[config.mk]
export PLATFORM = ihp-sg13g2
export DESIGN_NAME = branch_comp_arbiter_flat
export DESIGN_NICKNAME = d
export VERILOG_FILES = /design/src/rtl/branch_comp_arbiter_if.sv /design/src/rtl/branch_comp_arbiter.sv /design/src/flat_wrapper.sv
export SDC_FILE = /design/constraint.sdc
export NUM_CORES = 1
export LEC_CHECK = 0
export BUFFER_PORTS_ARGS = -buffer_cell sg13g2_buf_4
export CORE_MARGIN = 18
export CORE_UTILIZATION = 45
export DETAILED_ROUTE_END_ITERATION = 8
export PLACE_DENSITY_LB_ADDON = 0.05
export SYNTH_ARGS = -nofsm -noshare
export SYNTH_HDL_FRONTEND = slang
export SYNTH_SLANG_ARGS = --single-unit
[constraint.sdc]
create_clock -name clk -period 2.1 [get_ports clk]
set_input_delay 0.42 -clock clk [delete_from_list [all_inputs] [get_ports clk]]
set_output_delay 0.42 -clock clk [all_outputs]
set_load 0.02 [all_outputs]
[src/rtl/branch_comp_arbiter_if.sv]
// Request/response bundle for the shared branch comparator.
// master = requesters + consumer, slave = arbiter.
interface branch_comp_arbiter_if #(
    parameter int XLEN = 32
);
    logic            req0_valid;
    logic            req0_ready;
    logic [XLEN-1:0] req0_a;
    logic [XLEN-1:0] req0_b;
    logic [2:0]      req0_funct3;
    logic            req1_valid;
    logic            req1_ready;
    logic [XLEN-1:0] req1_a;
    logic [XLEN-1:0] req1_b;
    logic [2:0]      req1_funct3;
    logic            rsp_valid;
    logic            rsp_ready;
    logic            rsp_id;
    logic            rsp_eq;
    logic            rsp_lt;
    logic            rsp_taken;
    logic            rsp_illegal;

    modport slave (
        input  req0_valid, req0_a, req0_b, req0_funct3,
        output req0_ready,
        input  req1_valid, req1_a, req1_b, req1_funct3,
        output req1_ready,
        output rsp_valid, rsp_id, rsp_eq, rsp_lt,
        output rsp_taken, rsp_illegal,
        input  rsp_ready
    );

    modport master (
        output req0_valid, req0_a, req0_b, req0_funct3,
        input  req0_ready,
        output req1_valid, req1_a, req1_b, req1_funct3,
        input  req1_ready,
        input  rsp_valid, rsp_id, rsp_eq, rsp_lt,
        input  rsp_taken, rsp_illegal,
        output rsp_ready
    );
endinterface

[src/rtl/branch_comp_arbiter.sv]
// One eq/lt comparator shared by the branch unit (id 0) and SLT path (id 1).
// Define BRCMP_ARB_RR_EN for round-robin ties; default is fixed priority.
module branch_comp_arbiter #(
    parameter int XLEN = 32
) (
    input logic                 clk,
    input logic                 rst,
    branch_comp_arbiter_if.slave bus
);
    typedef enum logic [1:0] {
        S_IDLE = 2'd0,
        S_CMP  = 2'd1,
        S_RESP = 2'd2
    } state_t;

    state_t          r_state;
    state_t          w_next;
    logic            w_gnt0;
    logic            w_gnt1;
    logic            w_rdy0;
    logic            w_rdy1;
    logic            w_fire;

    logic [XLEN-1:0] r_a;
    logic [XLEN-1:0] r_b;
    logic [2:0]      r_f3;
    logic            r_id;

    logic            w_eq;
    logic            w_lt;
    logic            w_uns;
    logic            w_taken;
    logic            w_illegal;

    logic            r_rsp_id;
    logic            r_rsp_eq;
    logic            r_rsp_lt;
    logic            r_rsp_taken;
    logic            r_rsp_illegal;

`ifdef BRCMP_ARB_RR_EN
    logic            r_last_grant;

    // Tie goes to whoever did not win last; req0 first after reset.
    assign w_gnt1 = bus.req1_valid &&
                    (!bus.req0_valid || !r_last_grant);

    // Remember the most recently accepted requester.
    always_ff @(posedge clk or posedge rst) begin
        if (rst) begin
            r_last_grant <= 1'b1;
        end else if (w_fire) begin
            r_last_grant <= w_gnt1;
        end
    end
`else
    // Fixed priority: req1 only wins when req0 is idle.
    assign w_gnt1 = bus.req1_valid && !bus.req0_valid;
`endif

    assign w_gnt0 = bus.req0_valid && !w_gnt1;
    assign w_fire = w_rdy0 | w_rdy1;

    // State register.
    always_ff @(posedge clk or posedge rst) begin
        if (rst) begin
            r_state <= S_IDLE;
        end else begin
            r_state <= w_next;
        end
    end

    // Next state and request-side ready.
    always_comb begin
        w_next = r_state;
        w_rdy0 = 1'b0;
        w_rdy1 = 1'b0;
        case (r_state)
            S_IDLE: begin
                w_rdy0 = w_gnt0 && !rst;
                w_rdy1 = w_gnt1 && !rst;
                if (w_gnt0 || w_gnt1) begin
                    w_next = S_CMP;
                end
            end
            S_CMP: begin
                w_next = S_RESP;
            end
            S_RESP: begin
                if (bus.rsp_ready) begin
                    w_next = S_IDLE;
                end
            end
            default: begin
                w_next = S_IDLE;
            end
        endcase
    end

    // Capture the granted request's operands on handshake.
    always_ff @(posedge clk or posedge rst) begin
        if (rst) begin
            r_a  <= '0;
            r_b  <= '0;
            r_f3 <= '0;
            r_id <= 1'b0;
        end else if (w_fire) begin
            r_a  <= w_gnt1 ? bus.req1_a : bus.req0_a;
            r_b  <= w_gnt1 ? bus.req1_b : bus.req0_b;
            r_f3 <= w_gnt1 ? bus.req1_funct3
                           : bus.req0_funct3;
            r_id <= w_gnt1;
        end
    end

    // Illegal 010/011 also has funct3[1] set but reports signed lt.
    assign w_uns     = r_f3[2] & r_f3[1];
    assign w_illegal = (r_f3[2:1] == 2'b01);
    assign w_eq      = (r_a == r_b);
    assign w_lt      = w_uns ? (r_a < r_b)
                             : ($signed(r_a) < $signed(r_b));

    // Resolve the branch condition from funct3.
    always_comb begin
        w_taken = 1'b0;
        case (r_f3)
            3'b000:  w_taken = w_eq;
            3'b001:  w_taken = !w_eq;
            3'b100:  w_taken = w_lt;
            3'b101:  w_taken = !w_lt;
            3'b110:  w_taken = w_lt;
            3'b111:  w_taken = !w_lt;
            default: w_taken = 1'b0;
        endcase
    end

    // Register the result in CMP; held through RESP.
    always_ff @(posedge clk or posedge rst) begin
        if (rst) begin
            r_rsp_id      <= 1'b0;
            r_rsp_eq      <= 1'b0;
            r_rsp_lt      <= 1'b0;
            r_rsp_taken   <= 1'b0;
            r_rsp_illegal <= 1'b0;
        end else if (r_state == S_CMP) begin
            r_rsp_id      <= r_id;
            r_rsp_eq      <= w_eq;
            r_rsp_lt      <= w_lt;
            r_rsp_taken   <= w_taken;
            r_rsp_illegal <= w_illegal;
        end
    end

    assign bus.req0_ready  = w_rdy0;
    assign bus.req1_ready  = w_rdy1;
    assign bus.rsp_valid   = (r_state == S_RESP);
    assign bus.rsp_id      = r_rsp_id;
    assign bus.rsp_eq      = r_rsp_eq;
    assign bus.rsp_lt      = r_rsp_lt;
    assign bus.rsp_taken   = r_rsp_taken;
    assign bus.rsp_illegal = r_rsp_illegal;
endmodule

[src/flat_wrapper.sv]
// flat-port wrapper written by rule: the top's interface ports become plain ports
module branch_comp_arbiter_flat 
#(
    parameter int XLEN = 32
)
  (clk, rst, bus_req0_valid, bus_req0_a, bus_req0_b, bus_req0_funct3, bus_req0_ready, bus_req1_valid, bus_req1_a, bus_req1_b, bus_req1_funct3, bus_req1_ready, bus_rsp_valid, bus_rsp_id, bus_rsp_eq, bus_rsp_lt, bus_rsp_taken, bus_rsp_illegal, bus_rsp_ready);
  branch_comp_arbiter_if #(.XLEN(XLEN)) bus_i ();
  input logic clk;
  input logic rst;
  input wire logic [$bits(bus_i.req0_valid)-1:0] bus_req0_valid;
  input wire logic [$bits(bus_i.req0_a)-1:0] bus_req0_a;
  input wire logic [$bits(bus_i.req0_b)-1:0] bus_req0_b;
  input wire logic [$bits(bus_i.req0_funct3)-1:0] bus_req0_funct3;
  output wire logic [$bits(bus_i.req0_ready)-1:0] bus_req0_ready;
  input wire logic [$bits(bus_i.req1_valid)-1:0] bus_req1_valid;
  input wire logic [$bits(bus_i.req1_a)-1:0] bus_req1_a;
  input wire logic [$bits(bus_i.req1_b)-1:0] bus_req1_b;
  input wire logic [$bits(bus_i.req1_funct3)-1:0] bus_req1_funct3;
  output wire logic [$bits(bus_i.req1_ready)-1:0] bus_req1_ready;
  output wire logic [$bits(bus_i.rsp_valid)-1:0] bus_rsp_valid;
  output wire logic [$bits(bus_i.rsp_id)-1:0] bus_rsp_id;
  output wire logic [$bits(bus_i.rsp_eq)-1:0] bus_rsp_eq;
  output wire logic [$bits(bus_i.rsp_lt)-1:0] bus_rsp_lt;
  output wire logic [$bits(bus_i.rsp_taken)-1:0] bus_rsp_taken;
  output wire logic [$bits(bus_i.rsp_illegal)-1:0] bus_rsp_illegal;
  input wire logic [$bits(bus_i.rsp_ready)-1:0] bus_rsp_ready;
  assign bus_i.req0_valid = bus_req0_valid;
  assign bus_i.req0_a = bus_req0_a;
  assign bus_i.req0_b = bus_req0_b;
  assign bus_i.req0_funct3 = bus_req0_funct3;
  assign bus_req0_ready = bus_i.req0_ready;
  assign bus_i.req1_valid = bus_req1_valid;
  assign bus_i.req1_a = bus_req1_a;
  assign bus_i.req1_b = bus_req1_b;
  assign bus_i.req1_funct3 = bus_req1_funct3;
  assign bus_req1_ready = bus_i.req1_ready;
  assign bus_rsp_valid = bus_i.rsp_valid;
  assign bus_rsp_id = bus_i.rsp_id;
  assign bus_rsp_eq = bus_i.rsp_eq;
  assign bus_rsp_lt = bus_i.rsp_lt;
  assign bus_rsp_taken = bus_i.rsp_taken;
  assign bus_rsp_illegal = bus_i.rsp_illegal;
  assign bus_i.rsp_ready = bus_rsp_ready;
  branch_comp_arbiter #(.XLEN(XLEN)) u_core (.clk(clk), .rst(rst), .bus(bus_i));
endmodule
* Word-level counts from Yosys, hierarchy flattened *
Cells that the tools add are included.

word-level totals
  RAM bits = 0
  memories kept = 0
  register bits after elaboration = 75
  input bits = 139
  memory bits (read-only) = 0
  latch bits = 0

cells by class
  reductions and logical operators = 15
  mux-type cells = 10
  $mul = 0
  $lt $le $gt $ge = 2
  shift operators = 0
  div/mod/pow operators = 0
  equality and inequality tests = 11
  bitwise logic cells = 2
  add/subtract/negate cells = 0

operators by type and width
  kind                                                             count
  32-bit < comparator                                              2
  32-bit 2-to-1 mux                                                2
  32-bit == test                                                   1
  3-bit == test, second input constant                             4
  2-bit case mux with 3 select lines                               1
  1-bit zero test                                                  5
  2-bit by 1-bit == test with 1-bit output, second input constant  2
  1-bit logical AND                                                4
  2-bit 2-to-1 mux                                                 2
  2-bit by 1-bit != test with 1-bit output, second input constant  2
  1-bit case mux with 4 select lines                               1
  2-bit OR reduction                                               2
  3-bit by 1-bit == test with 1-bit output, second input constant  1
  3-bit zero test                                                  1
  1-bit 2-to-1 mux                                                 3
  3-bit 2-to-1 mux                                                 1
  2-bit == test, second input constant                             1
  2-bit zero test                                                  1
  2-bit AND reduction                                              1
  1-bit bitwise AND                                                1
  1-bit logical OR                                                 1
  1-bit OR                                                         1

* Depth between registers and ports, before layout *
Gate-level depths: netlist (run 1).

  word-level depth = 7
  gate-level depth with buffers = 10

* Worst setup path after synthesis (run 1) *
Ideal clock, no wire load.

  path type = input to output
  from = in bus_req1_valid
  to = out bus_req1_ready
  required time = 1.680 ns
  setup slack = 0.654 ns
  buffers on the path = 2
  data arrival time = 1.026 ns
  stages = 4
  path through = nor2b_1 -> buf_1 -> buf_1 -> and2_1

between the ends
  longest elaborated chain between the ends = 3

RTL lines
  item                RTL line                   RTL
  start: declaration  flat_wrapper.sv:15         input wire logic [$bits(bus_i.req1_valid)-1:0] bus_req1_valid;
  1-bit logical AND   branch_comp_arbiter.sv:58  assign w_gnt1 = bus.req1_valid && !bus.req0_valid;
  1-bit logical AND   branch_comp_arbiter.sv:81  w_rdy1 = w_gnt1 && !rst;
  1-bit 2-to-1 mux    branch_comp_arbiter.sv:78  case (r_state)
  end: declaration    flat_wrapper.sv:19         output wire logic [$bits(bus_i.req1_ready)-1:0] bus_req1_ready;

No other way between the ends.

* Worst setup path in the final report (run 1) *
  from = reg u_core.r_a[26]
  to = reg u_core.r_rsp_taken, in the netlist u_core.bus.rsp_taken

between the ends
  longest elaborated chain between the ends = 4
  elaborated cells on any way between the ends = 7
  those cells by class = order compare (2); eq/ne (1); mux (2); reduce/logical (2)

RTL lines
  item                                           RTL line                                                RTL
  start: declaration                             branch_comp_arbiter.sv:24                               logic [XLEN-1:0] r_a;
  start signal: assignment                       branch_comp_arbiter.sv:108                              r_a <= w_gnt1 ? bus.req1_a : bus.req0_a;
  32-bit < comparator, on equally long branches  branch_comp_arbiter.sv:121, branch_comp_arbiter.sv:120
  1-bit 2-to-1 mux                               branch_comp_arbiter.sv:120                              assign w_lt = w_uns ? (r_a < r_b)
  1-bit zero test                                branch_comp_arbiter.sv:130, branch_comp_arbiter.sv:132
  1-bit case mux with 4 select lines *           branch_comp_arbiter.sv:126                              case (r_f3)
  end signal: assignment                         branch_comp_arbiter.sv:149                              r_rsp_taken <= w_taken;
  end: declaration                               branch_comp_arbiter.sv:38                               logic r_rsp_taken;

Mark *: on every way between the ends. The rest lies on a longest branch, timed or not.
A chain may end at the register's enable or synchronous reset.

==> results of run 1 <==
[per-layer routing]
layer   wire length, µm  track usage
Metal2            10500        0.221
Metal3             7990        0.129
Metal4              695      0.00399
Metal5                0            0
[critical path: cells and delay by family, from the launching register on]
kind,cells,cell delay [ps]
compound gates,1,100
flops,1,200
simple gates,6,1010
xor+xnor,2,280
[flip-flops by register name, summed over array words and instances, names as in the netlist]
register	cells
u_core.r_a	32
u_core.bus.rsp_lt	1
u_core.r_id	1
u_core.bus.rsp_id	1
u_core.bus.rsp_illegal	1
u_core.r_f3	3
u_core.r_state	2
u_core.bus.rsp_eq	1
u_core.r_b	32
u_core.bus.rsp_taken	1
[through the flow]
stage | hold slack (ps) | instance area [µm²] | total power (W) | setup slack (ps)
2_1_floorplan | 257 | 8730 | 0.00483 | 168
3_3_place_gp | 279 | 11100 | 0.00543 | 483
3_5_place_dp | 278 | 11100 | 0.00551 | 433
4_1_cts | 286 | 11800 | 0.00717 | 404
5_1_grt | 308 | 11800 | 0.00756 | 231
6_report | 282 | 11800 | 0.00714 | 388
[cell usage in the layout, fill, tap and decap left out, drive strengths merged, types with 17 or more instances in the layout]
cell	instances
mux2	23
nor2	28
nor3	17
inv	22
a21oi	78
nand2b	32
buf	225
dfrbpq	75
nand2	67
o21ai	69
nor2b	86
[synthesized netlist by cell type (all sizes together)]
master / number
inv: 17
mux2: 23
or2: 2
and4: 1
a221oi: 10
xnor2: 5
a21o: 4
nand3b: 2
or3: 2
nand2: 67
nor2: 28
a22oi: 3
nor4: 12
nand4: 8
nand2b: 32
nor3: 17
xor2: 16
or4: 2
nand3: 8
nor2b: 86
buf: 32
o21ai: 69
dfrbpq: 75
and2: 3
a21oi: 78
[worst max-delay path by stage]
stage	end	depth (start not counted)
floorplan	u_core.bus.rsp_eq	1
global placement	u_core.bus.rsp_taken	9
detailed placement	u_core.bus.rsp_taken	9
CTS	u_core.bus.rsp_taken	9
global route	u_core.bus.rsp_lt	9
finish	u_core.bus.rsp_taken	9
[layout make-up]
cell class	count	area (µm²)
Sequential cell	75	3670
Clock inverter	5	27.2
Multi-Input combinational cell	478	4690
Clock buffer	17	749
Timing Repair Buffer	208	2600
Inverter	17	92.5
Fill cell	999	7040
[where the power goes]
part           switching, W  internal, W  total (W)
registers          0.000394      0.00282    0.00322
clock network      0.000479      0.00114    0.00162
logic               0.00119      0.00111    0.00230
total               0.00206      0.00508    0.00714
[cell families (layout without fill, tap and decap cells)]
group / count (synthesis) / count (layout) / share of synthesized area
AOI/OAI and AO/OA: 164 / 164 / 0.179
xor gates and xnor gates: 21 / 21 / 0.0349
buffers and inverters: 49 / 247 / 0.0418
DFF: 75 / 75 / 0.421
muxes: 23 / 23 / 0.0478
and+or+nand+nor: 270 / 270 / 0.275
==> out/qor.yml, run 1 <==
outcome:
  outcome: "finished, violations left"
  violations: "fanout limit"
cts:
  postCtsSetupRepairBufs: 0
  root_buffer: "buf_8"
  ctsHoldBuffers: 0
  htree_levels: 4
  cts.path.max_buffers: 2
  clk_pin_slew_ps: 30
  clk_latency_ps: 290
  ctsResizeCount: 0
  cts_tree: "built"
  clock_sinks: 75
  numCtsBuffers: 17
routing:
  drt-total-wl_um: 19200
  routedWlPerCell_um: 24.0
  drt-initial-drc-count: 229
  drc: 0
  ant_nets: 0
  firstDrtPassIters: 4
  avgViaCountPerCell: 5.81
  route.vias.total: 4649
die:
  die-width_um: 175
  io_pins: 147
  coreArea_um2: 18900
  die_area_um2: 30700
  die_y_um: 175
  rows: 36
  start_util: 0.462
  tap_cells: 0
placed_design:
  portBuffers: 146
  place_congestion: 0.536
  hpwl_um: 16200
  dp.cells: 778
finish:
  final_cells: 800
  post-route-util: 0.627
  diodes: 0
  drive_above_1_share: 0.226
  area_growth_pct: 35.6
  nets: 936
sta:
  tightest_slew_ps: 291
  setup_tns_ps: 0
  hold_viol: 0
  fin_crit_sh: 0.815
  period_needed_ps: 1710
  slew_headroom: 0.884
  setup_viol: 0
  drv_fanout: 1
  rsz0062_at_grt: "no"
  fmax_mhz: 584
  skew_ps: 2.77
  slew_violations: 0
synthesis:
  ys_types: 33
  syn-num-nets: 741
  synth-seq-cells: 75
  syn_area_per_cell_um2: 14.5
  ys_seq_area_frac: 0.421
  synth_area_leader_cell: "dfrbpq_1"
  yosysWarnings: 1
  syn_inst: 602
  synth_top_area_frac: 0.421
  synth_area_um2: 8730
  synth_area_leaders: "dfrbpq_1 (42%), nor2b_1 (8.8%), a21oi_1 (8.1%)"
power_and_ir_drop:
  leakagePower_nw: 531
  power_per_cell_area_nw_per_um2: 603
  ir_worst_vdd_uv: 13700
critical_path:
  critPathMaxStageDelay_ps: 250
  reg2reg_to: "u_core.bus.rsp_taken"
  crit_arrival_ps: 1870
  crit_slowest_cell: "nor4_2"
  crit_type: "reg2reg"
  reg2reg_depth: 9
  cp_max_fo: 4
  crit_path_start_kind: "register"
  crit_chain: "xor2_1 > nor4_2 > nand4_1 > nor3_2 > nand4_1 > xnor2_1 > nor2_2 > o21ai_1 > nand4_1"
  crit_top_cell: "nand4_1"
  r2r_slack_ps: 390
  startpoint: "u_core.r_a[26]"
  required_ps: 2260
  cp-end-kind: "register"
  timing.rr.start: "u_core.r_a[26]"
global_routing:
  grt_max_degree: 17
  grt_pass1_wl_um: 30400
  grt_util_all_layers: 0.0858
  antenna_found_initial: 0
  grt-ovfl-total: 0
  grt_pass1_vias: 4849
min_path:
  hp-class: "reg2reg"
  worstHoldStart: "u_core.bus.rsp_illegal"
  whs_path_depth: 2
  hold_end: "u_core.bus.rsp_illegal"
flow_run:
  drv_cap: 0
No activity file was read; power rests on OpenSTA's default activity.
==> run 2: changes to the inputs <==
- clock period: 2.1 -> 1.55 ns (I/O delays scaled with it)
==> out/qor.yml, run 2 (synthesis results as in run 1) <==
cts:
  root_buffer: "buf_8"
  htree_levels: 4  # unchanged
  clk_latency_ps: 290  # about the same
  cts_tree: "built"
  clk_pin_slew_ps: 30  # about the same
  cts.path.max_buffers: 2  # unchanged
  numCtsBuffers: 17  # unchanged
  clock_sinks: 75  # unchanged
power_and_ir_drop:
  p_sw_frac: 0.292  # +0.00331
  cellInternalPower_w: 0.00709  # +40%
  power_per_cell_area_nw_per_um2: 816  # +35%
  power.switching_w: 0.00292  # +42%
  ir_worst_vdd_uv: 32800  # +140%
  leakagePower_nw: 504  # -5.2%
  power_frac_clock: 0.220  # -0.008
  combPwrFrac: 0.349  # +0.027
  pwr-share-seq: 0.431  # -0.019
finish:
  design_area_um2: 12300  # +3.7%
  final_cell_mix: "buf_4 (148), buf_1 (88), nor2b_1 (83)"
  top_regs: "u_core.r_a: 32 flops, u_core.r_b: 32 flops, u_core.r_f3: 3 flops"
  area_growth_pct: 40.6
  post-route-util: 0.650  # +0.0233
  diodes: 0  # unchanged
  final_common_cell: "buf_4"
  drive_above_1_share: 0.251  # +0.0252
  nets: 983  # +5.0%
routing:
  drc: 0  # unchanged
  routedWlPerCell_um: 23.9  # -0.67%
  avgViaCountPerCell: 5.67  # -2.4%
  firstDrtPassIters: 4  # unchanged
  ant_nets: 0  # unchanged
  drt-initial-drc-count: 225  # -1.7%
  route.vias.total: 4804  # +3.3%
  drt-total-wl_um: 20200  # +5.2%
sta:
  setup_tns_ps: -51.0  # -51.0 ps
  tightest_slew_ps: 297  # +6.03 ps
  setup_viol: 2  # +2
  skew_ps: 4.40  # +1.63 ps
  drv_fanout: 1  # unchanged
  period_needed_ps: 1580  # -131 ps
  hold_viol: 0  # unchanged
  slew_headroom: 0.881  # -0.00240
  setup_ws_ps: -31.1  # -419 ps
  slew_violations: 0  # unchanged
  rsz0062_at_grt: "yes"
  fmax_mhz: 632  # +8.3%
  fin_crit_sh: 1.02  # +0.205
die:
  rows: 36  # unchanged
  die-width_um: 175  # unchanged
  tap_cells: 0  # unchanged
  io_pins: 147  # unchanged
  die_y_um: 175  # unchanged
  die_area_um2: 30700  # unchanged
  start_util: 0.462  # unchanged
  coreArea_um2: 18900  # unchanged
min_path:
  worstHoldStart: "bus_req1_a[8]"
  hold_end: "u_core.r_a[8]"
  hp-class: "in2reg"
  whs_path_depth: 3  # +1
critical_path:
  timing.rr.start: "u_core.r_a[27]"
  required_ps: 1710  # -550 ps
  critPathMaxStageDelay_ps: 240  # about the same
  crit_slowest_cell: "a221oi_1"
  reg2reg_depth: 11  # +2
  crit_path_start_kind: "register"
  crit_type: "reg2reg"
  crit_arrival_ps: 1750  # -120 ps
  cp-end-kind: "register"
  crit_chain: "xor2_1 > buf_1 > buf_1 > nor3_1 > a221oi_1 > a221oi_1 > o21ai_1 > nand3_1 > a22oi_1 > mux2_1 > nand4_1"
  reg2reg_to: "u_core.bus.rsp_taken"
  cp_max_fo: 2  # -2
  r2r_slack_ps: -30  # -420 ps
outcome:
  outcome: "finished, violations left"
  violations: "fanout limit, setup timing"
global_routing:
  grt_max_degree: 17  # unchanged
  grt-ovfl-total: 0  # unchanged
  grt_pass1_wl_um: 31800  # +4.6%
  antenna_found_initial: 0  # unchanged
  grt_pass1_vias: 4957  # +2.2%
  grt_util_all_layers: 0.0894  # +0.00353
placed_design:
  placed_area_um2: 11300  # +1.8%
  place_congestion: 0.545  # +1.6%
  portBuffers: 146  # unchanged
  hpwl_um: 16800  # +3.8%
flow_run:
  drv_cap: 0  # unchanged
-- run 2: changes by cell type in the layout (fill, tap and decap cells not counted), sizes merged --
cell | previous run | this run
buf | 225 | 272
-- run 2: worst max path at each step --
stage | startpoint | end | slack, ps | cells past startpoint
after floorplan | u_core.r_a[28] | u_core.bus.rsp_taken | 130 | 10
after global placement | u_core.r_a[26] | u_core.bus.rsp_taken | 40 | 9
after detailed placement | u_core.r_b[17] | u_core.bus.rsp_taken | -100 | 9
after CTS | u_core.r_b[20] | u_core.bus.rsp_taken | 1 | 11
after global routing | u_core.r_a[26] | u_core.bus.rsp_taken | -150 | 11
final | u_core.r_a[27] | u_core.bus.rsp_taken | -30 | 11
-- run 2: final cells by class --
cell class | count | area [µm²]
Clock buffer | 17 | 749
Clock inverter | 5 | 27.2
Fill cell | 1001 | 6600
Inverter | 17 | 94.3
Multi-Input combinational cell | 478 | 4730
Sequential cell | 75 | 3700
Timing Repair Buffer | 255 | 2970
-- run 2: power groups by stage --
stage	registers (W)	clock network, W	logic, W
2_1_floorplan	0.00424	0	0.00229
3_3_place_gp	0.00427	0	0.00318
3_5_place_dp	0.00432	0	0.00326
4_1_cts	0.00430	0.00223	0.00336
5_1_grt	0.00440	0.00230	0.00388
6_report	0.00431	0.00221	0.00349
-- run 2: through the flow --
stage	power (W)	std cells	setup slack, ps	hold slack [ps]
after floorplan	0.00653	602	127	257
final	0.0100	847	-31.1	223
after CTS	0.00989	835	0.960	205
after detailed placement	0.00757	804	-102	283
after global routing	0.0106	847	-148	209
after global placement	0.00745	804	38.7	275
-- run 2: repair_timing --
action                                 in CTS  in global routing
hold buffers                                0                  0
pin swaps                                   7                 17
endpoints found under the hold margin       0                  0
setup buffers                               9                 12
gates resized for setup                     9                 12
setup endpoints to repair                   2                  3
gates cloned                                0                  0
-- run 2: worst max-delay path: cells and delay by family (launching register included) --
| family | cells | cell delay, ps |
|---|---|---|
| flops | 1 | 190 |
| mux | 1 | 140 |
| simple gates | 3 | 250 |
| buf+inv | 2 | 170 |
| compound gates | 4 | 550 |
| xor+xnor | 1 | 150 |
-- run 2: layer usage --
metal	GRT usage	vias up	wire (µm)
Metal1	-	2624	-
Metal2	0.241	2073	11600
Metal3	0.130	105	8120
Metal4	0.000887	2	438
Metal5	0	-	2
